File: src/rtl/regfile_wb_arbiter.sv
// regfile_wb_arbiter: round-robin write-back arbiter with pending-register scoreboard (optional REGFILE_WB_BYPASS_EN adds write-stage bypass outputs)
module regfile_wb_arbiter #(
  parameter int DATA_W   = 16,
  parameter int ADDR_W   = 4,
  parameter int NUM_REGS = 8
) (
  input  logic              clk,
  input  logic              rst_n,
  input  logic              req0Valid,
  input  logic [ADDR_W-1:0] req0Addr,
  input  logic [DATA_W-1:0] req0Data,
  output logic              req0Ready,
  input  logic              req1Valid,
  input  logic [ADDR_W-1:0] req1Addr,
  input  logic [DATA_W-1:0] req1Data,
  output logic              req1Ready,
  input  logic              rsvValid,
  input  logic [ADDR_W-1:0] rsvAddr,
  input  logic [ADDR_W-1:0] qAddr1,
  input  logic [ADDR_W-1:0] qAddr2,
  output logic              qBusy1,
  output logic              qBusy2,
  output logic              rfWriteEnable,
  output logic [ADDR_W-1:0] rfWriteAddr,
  output logic [DATA_W-1:0] rfWriteData,
  output logic              badAddr
`ifdef REGFILE_WB_BYPASS_EN
  ,
  output logic              bypassHit1,
  output logic              bypassHit2,
  output logic [DATA_W-1:0] bypassData1,
  output logic [DATA_W-1:0] bypassData2
`endif
);
  localparam logic [ADDR_W:0] NR = (ADDR_W+1)'(NUM_REGS);
  logic                 last_q, last_d;
  logic                 we_q, we_d, bad_q, bad_d;
  logic [ADDR_W-1:0]    addr_q, addr_d;
  logic [DATA_W-1:0]    data_q, data_d;
  logic [NUM_REGS-1:0]  busy_q, busy_d;
  logic [2**ADDR_W-1:0] busy_ext;
  logic                 gnt0, gnt1, gnt, gnt_ok, rsv_ok;
  logic [ADDR_W-1:0]    gnt_addr;
  logic [DATA_W-1:0]    gnt_data;
  // round-robin grant: on conflict the port that did not win last time goes
  always_comb begin
    gnt0     = req0Valid && (!req1Valid || last_q);
    gnt1     = req1Valid && (!req0Valid || !last_q);
    gnt      = gnt0 || gnt1;
    gnt_addr = gnt1 ? req1Addr : req0Addr;
    gnt_data = gnt1 ? req1Data : req0Data;
    gnt_ok   = {1'b0, gnt_addr} < NR;
    rsv_ok   = {1'b0, rsvAddr} < NR;
    last_d   = gnt ? gnt1 : last_q;
    we_d     = gnt && gnt_ok;
    addr_d   = gnt ? gnt_addr : addr_q;
    data_d   = gnt ? gnt_data : data_q;
    bad_d    = (gnt && !gnt_ok) || (rsvValid && !rsv_ok);
  end
  // scoreboard: write-back clears, reservation sets, and the newer reservation wins a tie
  always_comb begin
    busy_d = busy_q;
    for (int i = 0; i < NUM_REGS; i++)
      busy_d[i] = (rsvValid && rsvAddr == ADDR_W'(i)) || (busy_q[i] && !(gnt && gnt_addr == ADDR_W'(i)));
  end
  // registered write stage, scoreboard and arbitration history
  always_ff @(posedge clk or negedge rst_n) begin
    if (!rst_n) begin
      last_q <= 1'b1;
      we_q   <= 1'b0;
      bad_q  <= 1'b0;
      addr_q <= '0;
      data_q <= '0;
      busy_q <= '0;
    end else begin
      last_q <= last_d;
      we_q   <= we_d;
      bad_q  <= bad_d;
      addr_q <= addr_d;
      data_q <= data_d;
      busy_q <= busy_d;
    end
  end
  assign busy_ext      = (2**ADDR_W)'(busy_q);
  assign req0Ready     = gnt0;
  assign req1Ready     = gnt1;
  assign qBusy1        = busy_ext[qAddr1];
  assign qBusy2        = busy_ext[qAddr2];
  assign rfWriteEnable = we_q;
  assign rfWriteAddr   = addr_q;
  assign rfWriteData   = data_q;
  assign badAddr       = bad_q;
`ifdef REGFILE_WB_BYPASS_EN
  assign bypassHit1  = we_q && addr_q == qAddr1;
  assign bypassHit2  = we_q && addr_q == qAddr2;
  assign bypassData1 = data_q;
  assign bypassData2 = data_q;
`endif
endmodule

File: config.mk
export PLATFORM = asap7
export DESIGN_NAME = regfile_wb_arbiter
export DESIGN_NICKNAME = d
export VERILOG_FILES = /design/src/rtl/regfile_wb_arbiter.sv
export SDC_FILE = /design/constraint.sdc
export NUM_CORES = 1
export LEC_CHECK = 0
export BUFFER_PORTS_ARGS = -buffer_cell BUFx2_ASAP7_75t_R
export CORE_AREA = 3 3 9.4 12.7
export CORNER = TC
export CTS_BUF_LIST = BUFx16f_ASAP7_75t_R
export CTS_CLUSTER_DIAMETER = 10
export DETAILED_ROUTE_END_ITERATION = 7
export DIE_AREA = 0 0 12.4 15.7
export GPL_TIMING_DRIVEN = 0
export PLACE_DENSITY_LB_ADDON = 0.15
export SLEW_MARGIN = 30
export SYNTH_ARGS = -nofsm -noshare
export SYNTH_HDL_FRONTEND = slang
export SYNTH_SLANG_ARGS = --single-unit
File: constraint.sdc
# times in ps, capacitances in fF
create_clock -name clk -period 380 [get_ports clk]
set_input_delay 38 -clock clk [delete_from_list [all_inputs] [get_ports clk]]
set_output_delay 38 -clock clk [all_outputs]
set_load 1 [all_outputs]
Yosys cells after proc, flatten, opt, wreduce, memory -nomap -nowiden

Index checks and enable logic that the tools add are counted.

Magnitude comparators: 4
Equality and inequality tests: 14
Mux-type cells: 6
Reduce and logical (&&, ||, !) cells: 56

Operator list:

| cell                 | number |
|---|---|
| $eq A4 B3 Y1 const B | 8 |
| $logic_and A1 B1 Y1  | 29 |
| $eq A4 B2 Y1 const B | 4 |
| $mux W16             | 1 |
| $logic_not A1 Y1     | 13 |
| $logic_or A1 B1 Y1   | 12 |
| $lt A4 B5 Y1 const B | 2 |
| $bmux W1 S4          | 2 |
| $eq A4 B1 Y1 const B | 2 |
| $logic_not A4 Y1     | 2 |
| $lt A4 B4 Y1 const B | 2 |
| $mux W4              | 1 |
| $mux W1              | 2 |

Register bits: 31
Bits of input ports: 57
Output and inout bits: 26
Logic and storage cells: 86

Longest topological paths before layout

Gate-level depths: netlist (run 1).

Depth after elaboration: 9
Mapped depth: 7
Mapped depth without buffers: 6

Worst setup path after synthesis (run 1)

Ideal clock, no wire load.

Path type: reg2reg
From: register last_q
To: register busy_q[0]
Setup time: 20.8 ps
Arrival: 218.4 ps
Required time: 359.2 ps
Path slack: 140.8 ps
Cell stages (with the launch flop): 7
Buffers on the path: 1
Period minus slack after synthesis: 239.2 ps
Path through: DFFASRHQNx1 > NAND2x2 > AND2x2 > BUFx6f > AO32x2 > NAND2x1 > AO32x2

Word-level cells in the longest chain between the ends: 9
Elaborated cells between the ends (all ways): 12
Those cells by class: mux: 1; reduce/logical: 11

RTL lines:

| item                   | line | source |
|---|---|---|
| from (decl)            | 36   | `logic last_q, last_d;` |
| from (signal assigned) | 76   | `last_q <= last_d;` |
| $logic_not A1 Y1       | 48   | `gnt1 = req1Valid && (!req0Valid \|\| !last_q);` |
| $logic_or A1 B1 Y1     | 48   |  |
| $logic_and A1 B1 Y1    | 48   |  |
| $mux W4                | 50   | `gnt_addr = gnt1 ? req1Addr : req0Addr;` |
| $logic_not A4 Y1       | 64   | `busy_d[i] = (rsvValid && rsvAddr == ADDR_W'(i)) \|\| (busy_q[i] && !(gnt && gnt_addr == ADDR_W'(i)));` |
| $logic_and A1 B1 Y1 *  | 64   |  |
| $logic_not A1 Y1 *     | 64   |  |
| $logic_and A1 B1 Y1 *  | 64   |  |
| $logic_or A1 B1 Y1 *   | 64   |  |
| named net busy_d[0]    | 40   | `logic [NUM_REGS-1:0] busy_q, busy_d;` |
| to (signal assigned)   | 81   | `busy_q <= busy_d;` |
| to (decl)              | 40   |  |

The timed path passes the listed nets; every way through them passes the cells marked *.
A chain may end at the register's enable or synchronous reset.

Worst setup path in the final report (run 1)

From: register last_q
To: output port req0Ready

Word-level cells in the longest chain between the ends: 2

RTL lines:

| item                | line | source |
|---|---|---|
| $logic_or A1 B1 Y1  | 47   | `gnt0 = req0Valid && (!req1Valid \|\| last_q);` |
| $logic_and A1 B1 Y1 | 47   |  |
| to (decl)           | 12   | `output logic req0Ready,` |

Every way passes these cells.

==> metrics, run 1 <==
Seq/Total Area, Yosys approximately 41%; HPWL after DPL around 730 um; Max-cap violations 0; Total GRT Usage around 5.3%; total of fill cells in the finished design roughly 400; Routability Congestion 0.542; vias post-DR between 2k and 3k; crit-path max FO 10; count of different cell masters after synthesis 23; pwr/cell area around 8500 nW/um^2; initial DRC count 87; area share of the largest cell type after synthesis 40.6%; Arrival @ worst endpoint ~250 ps; cells after synthesis roughly 230; DRT Wirelength 854 um; clock sinks 31; first-pass GRT wire length 1.31 mm; Die ar. roughly 190 um^2; Final period util ~76%; Fin Setup TNS 0 ps; CTS root buffer BUFx16f; Worst Path Required about 340 ps; routed length per instance between 2 and 2.5 um; RSZ-0062 raised after global routing no; DRC 0; # H-tree levels 2; final hold violations 0; Die X between 10 and 15 um; cell area after layout between 30 and 40 um^2; P_leak approximately 27 nW; main flop type after synthesis DFFASRHQNx1; Post-CTS Setup Bufs 0; Worst Setup End Kind output port; die height roughly 16 um; Worst VDD drop approximately 2800 uV; input/output buffers 79; Peak Freq between 3 and 4 GHz; post-CTS sizing 0; Num CTS Buffers 5; DR vias/cell just over 6; R2R depth 6; Starting Density ~48%; YS warnings 1; Fin Hold WS 20.0 ps; register area around 12 um^2; Synth area leader DFFASRHQNx1; Fin Clk Skew 1.17 ps; TritonRoute pass-1 iters 4; via count of the first global-routing pass about 2.6k; ys async rst share between 90% and 100%; multi-input logic area around 14 um^2; Final setup viols 0; top post-synthesis cells by count INVx1 (45), AO21x1 (38), DFFASRHQNx1 (31); Post-Syn Area per Cell 0.124 um^2; Slew HR 55.7%; CTS tree built; diodes inserted 0; DP Area approximately 38 um^2; Worst Hold Class primary input to flop; worst hold path cell count 2; synthesized cell area 29.0 um^2; CTS max path bufs 2; CTS Hold Bufs 0; Critical Setup Path Class flop to output port; largest net degree at the start of global routing 32; total gr overflow 0; top post-synthesis cells by area DFFASRHQNx1 (41%), AO21x1 (11%), AO32x1 (8.5%); Final Max Tran Viols 0; Core ar. 60.2 um^2; row cnt 35; synthesized flop and latch total 31; status finished, final reports clean; share of post-route cells with drive strength above 1 a little under two fifths; worst-skew pair later-pin latency just under 40 ps; I/O pin count between 80 and 90; cell with the most instances after synthesis INVx1; fin crit period 291 ps; area grow syn2layout 37.2%; Worst Tran Pin Value roughly 140 ps; Nets 406; Post-DRT Antenna Nets 0; Setup crit start kind flop; clk slew on worst S/H paths about 9.2 ps
-- state kept, by name, indices dropped and copies added (netlist names) --
register	flops
last_q	1
rfWriteAddr	4
rfWriteData	16
badAddr	1
rfWriteEnable	1
busy_q	8
-- per-stage QoR --
stage	util, %	instances	power, mW	setup slack, ps
4_1_cts	66.0	418	0.339	86.3
2_1_floorplan	-	263	0.174	141
3_3_place_gp	63.2	412	0.207	129
6_report	66.0	418	0.336	89.3
3_5_place_dp	63.2	412	0.208	127
5_1_grt	66.0	418	0.348	76.4
-- area by class of cell --
| cell class | instances | area share, % |
|---|---|---|
| Multi-Input combinational cell | 140 | 34.8 |
| Clock inverter | 1 | 0.110 |
| Tie cell | 31 | 3.41 |
| Tap cell | 70 | 5.14 |
| Clock buffer | 5 | 4.04 |
| Buffer | 14 | 3.12 |
| Timing Repair Buffer | 79 | 14.5 |
| Sequential cell | 31 | 29.6 |
| Inverter | 47 | 5.32 |
-- kinds of logic (layout without fill, tap and decap cells) --
| logic type | after synthesis | count (layout) | synth area share (%) |
|---|---|---|---|
| AOI/OAI and AO/OA | 85 | 85 | 30.9 |
| buffers and inverters | 61 | 146 | 11.6 |
| DFF | 31 | 31 | 40.6 |
| other | 1 | 31 | 0.151 |
| and+or+nand+nor | 55 | 55 | 16.8 |
-- layer usage --
metal  vias to the layer above  routed length (um)  global-route usage, %
M5                           0                  93                   3.64
M3                         201                 394                   10.6
M1                        1003                   -                      -
M4                          55                 141                   4.15
M2                        1339                 224                   8.07
M7                           -                   0                      0
M6                           0                   0                      0
-- worst paths after layout --
path / from / to / slack [ps]
setup reg to reg: last_q$_DFFE_PN1P_ / busy_q[0]$_DFF_PN0_ / 128
min in group asynchronous: rst_n / rfWriteEnable$_DFF_PN0_ / 21
hold reg to reg: rfWriteAddr[3]$_DFFE_PN0P_ / rfWriteAddr[3]$_DFFE_PN0P_ / 58
setup / recovery: last_q$_DFFE_PN1P_ / req0Ready / 89
hold / removal: req0Valid / last_q$_DFFE_PN1P_ / 20
max in group asynchronous: rst_n / last_q$_DFFE_PN1P_ / 292
-- critical path, stage by stage, from the launching register on --
cell and delay [ps]:
DFFASRHQNx1 75, NAND2x2 28, AND2x2 27, BUFx6f 21
BUFx2 33, BUFx2 27
-- placed cells by master (no fill, tap or decap), drive strengths merged --
cell type | netlist | routed
OAI21 | 4 | 4
AO32 | 24 | 24
NOR2 | 21 | 21
OA33 | 2 | 2
AND3 | 5 | 5
OA211 | 11 | 11
OR2 | 2 | 2
OA21 | 2 | 2
OR3 | 7 | 7
AND2 | 5 | 5
AOI21 | 2 | 2
TIEHI | 1 | 31
BUF | 14 | 98
AO33 | 2 | 2
NAND2 | 15 | 15
DFFASRHQN | 31 | 31
INV | 47 | 48
AO21 | 38 | 38
-- where the power goes --
part	switching (mW)	internal, mW
registers	0.0106	0.0993
logic	0.0452	0.0501
clock network	0.0398	0.0910
Note: power is estimated with default switching activity, not from simulation.
==> inputs of run 2 (changes only) <==
- CORE_AREA: 3 3 9.4 12.7 -> 3 3 9.6 13.1
- DIE_AREA: 0 0 12.4 15.7 -> 0 0 12.6 16.1
- clock period: 380 -> 250 ps (I/O delays scaled with it)
==> metrics, run 2 (synthesis gave the netlist of run 1 again) <==
status finished, final reports clean (unchanged); diodes inserted 0 (unchanged); Slew HR 53.5% (was 55.7%); via count of the first global-routing pass 2447 (was 2564); area grow syn2layout 40.7% (was 37.2%); Worst Tran Pin Value 149 ps (was 142 ps); Nets 413 (was 406); Fin Hold WS 4.75 ps (was 20.0 ps); CP Capture Point busy_q[0]$_DFF_PN0_ (was req0Ready); max FFs per register 16 (unchanged); DRT Wirelength 838 um (was 854 um); Final setup viols 0 (unchanged); clk slew on worst S/H paths 10 ps (was 9 ps); total of fill cells in the finished design 381 (was 396); clock sinks 31 (unchanged); Total GRT Usage 4.84% (was 5.35%); slowest stage cell, crit path DFFASRHQNx1 (unchanged); Starting Density 45.6% (was 48.1%); Worst Hold Class primary input to asynchronous set/reset pin (was primary input to flop); vias post-DR 2565 (was 2598); commonest non-fill, non-tap cells in the layout BUFx2 (86), INVx1 (47), AO21x1 (38) (was BUFx2 (90), INVx1 (46), AO21x1 (38)); input/output buffers 79 (unchanged); most common cell after layout, fill and taps aside BUFx2 (unchanged); die height 16.1 um (was 15.7 um); DR vias/cell 5.98 (was 6.22); DP Area 38.1 um^2 (about the same); Worst Setup End Kind flop (was output port); r2r startpoint last_q$_DFFE_PN1P_ (unchanged); cell area after layout 40.8 um^2 (was 39.7 um^2); crit path launch last_q$_DFFE_PN1P_ (unchanged); P_leak 28.1 nW (was 26.6 nW); fin crit period approximately 250 ps; final hold violations 0 (unchanged); # H-tree levels 2 (unchanged); crit-path max FO 10 (unchanged); Final period util roughly 98%; Post-DRT Antenna Nets 0 (unchanged); Critical Setup Path Class flop to flop (was flop to output port); Worst Path Required 270 ps (was 342 ps); CP top delay family compound AO/OA/AOI/OAI gates (was buffers and inverters); DRC 0 (unchanged); Routability Congestion 0.532 (was 0.542); Num CTS Buffers 5 (unchanged); Peak Freq between 4 and 5 GHz; initial DRC count 108 (was 87); I/O pin count 83 (unchanged); total gr overflow 0 (unchanged); row cnt 36 (was 35); Arrival @ worst endpoint 265 ps (was 253 ps); Worst VDD drop 4040 uV (was 2840 uV); share of post-route cells with drive strength above 1 38.1% (was 36.8%); pwr/cell area 12800 nW/um^2 (was 8460 nW/um^2); Fin Clk Skew 1.63 ps (was 1.17 ps); CTS root buffer BUFx16f (unchanged); Setup crit start kind flop (unchanged); Die X 12.6 um (was 12.4 um); routed length per instance 1.95 um (was 2.04 um); total power 0.521 mW (was 0.336 mW); CTS max path bufs 2 (unchanged); TritonRoute pass-1 iters 3 (was 4); R2R depth 6 (unchanged); first-pass GRT wire length 1.25 mm (was 1.31 mm); largest net degree at the start of global routing 32 (unchanged); Core ar. 63.5 um^2 (was 60.2 um^2); Die ar. 203 um^2 (was 195 um^2); Buf/Inv on CP 2 (was 3); worst-skew pair later-pin latency 39 ps (about the same); CTS tree built (unchanged); critical path's largest stage delay 67 ps (was 75 ps); WP depth 6 (was 5); Max-cap violations 0 (unchanged); reg-to-reg endpoint busy_q[0]$_DFF_PN0_ (unchanged); HPWL after DPL 704 um (was 727 um); R2R Setup Slk 5 ps (was 128 ps); Final Max Tran Viols 0 (unchanged); crit path cell chain BUFx3, BUFx4f, OA211x2, AO21x1, NAND2x1, AO32x2 (was NAND2x2, AND2x2, BUFx6f, BUFx2, BUFx2)
run 2: repair_timing:
item,CTS,global route
hold buffers,0,0
resized for setup,3,5
cloned,0,0
setup buffers,4,3
setup endpoints to repair,4,10
pin swaps,3,15
run 2: layout make-up:
| cell class | instances | area (um^2) | share of cell area, % |
|---|---|---|---|
| multi-input cells | 140 | 13.8 | 33.9 |
| well taps | 72 | 2.10 | 5.15 |
| tie cells | 31 | 1.36 | 3.33 |
| plain buffers | 14 | 1.47 | 3.61 |
| clock inverters | 3 | 0.146 | 0.358 |
| clock buffers | 5 | 1.60 | 3.94 |
| repair buffers | 86 | 6.40 | 15.7 |
| inverters | 47 | 2.11 | 5.19 |
| flip-flops and latches | 31 | 11.8 | 28.8 |
run 2: how the worst min path moves through the flow:
| stage | start | end | slack, ps | cells after the start |
|---|---|---|---|---|
| final | rst_n | rfWriteEnable$_DFF_PN0_ | 5 | 1 |
| after global routing | req0Valid | last_q$_DFFE_PN1P_ | 6 | 2 |
| after CTS | req0Valid | last_q$_DFFE_PN1P_ | 6 | 2 |
| after detailed placement | req0Valid | last_q$_DFFE_PN1P_ | 49 | 2 |
| after global placement | req0Valid | last_q$_DFFE_PN1P_ | 49 | 2 |
| after floorplan | rst_n | last_q$_DFFE_PN1P_ | -2 | 0 |
run 2: worst register-to-register path: stages (launching register included):
cell	delay (ps)
DFFASRHQNx1	67
BUFx3	29
BUFx4f	24
OA211x2	33
AO21x1	29
NAND2x1	13
AO32x2	30
run 2: routing by layer:
| layer | wire length [um] | track usage [%] | up-vias |
|---|---|---|---|
| M7 | 0 | 0 | - |
| M6 | 0 | 0 | 0 |
| M5 | 88 | 3.21 | 0 |
| M4 | 148 | 4.33 | 56 |
| M3 | 369 | 9.08 | 172 |
| M2 | 231 | 7.49 | 1318 |
| M1 | - | - | 1019 |
run 2: stage by stage:
stage	std cells	TNS [ps]	setup WS (ps)	util (%)
2_1_floorplan	263	0	10.8	-
3_3_place_gp	414	-2.35	-2.35	60.0
3_5_place_dp	414	-1.86	-1.86	60.0
4_1_cts	426	-4.24	-2.16	63.4
5_1_grt	429	-0.0658	-0.0658	64.2
6_report	429	0	4.81	64.2
run 2: report_power, final:
part | total [mW] | switching (mW) | internal, mW
clock network | 0.202 | 0.0621 | 0.140
logic | 0.153 | 0.0707 | 0.0818
registers | 0.166 | 0.0151 | 0.151
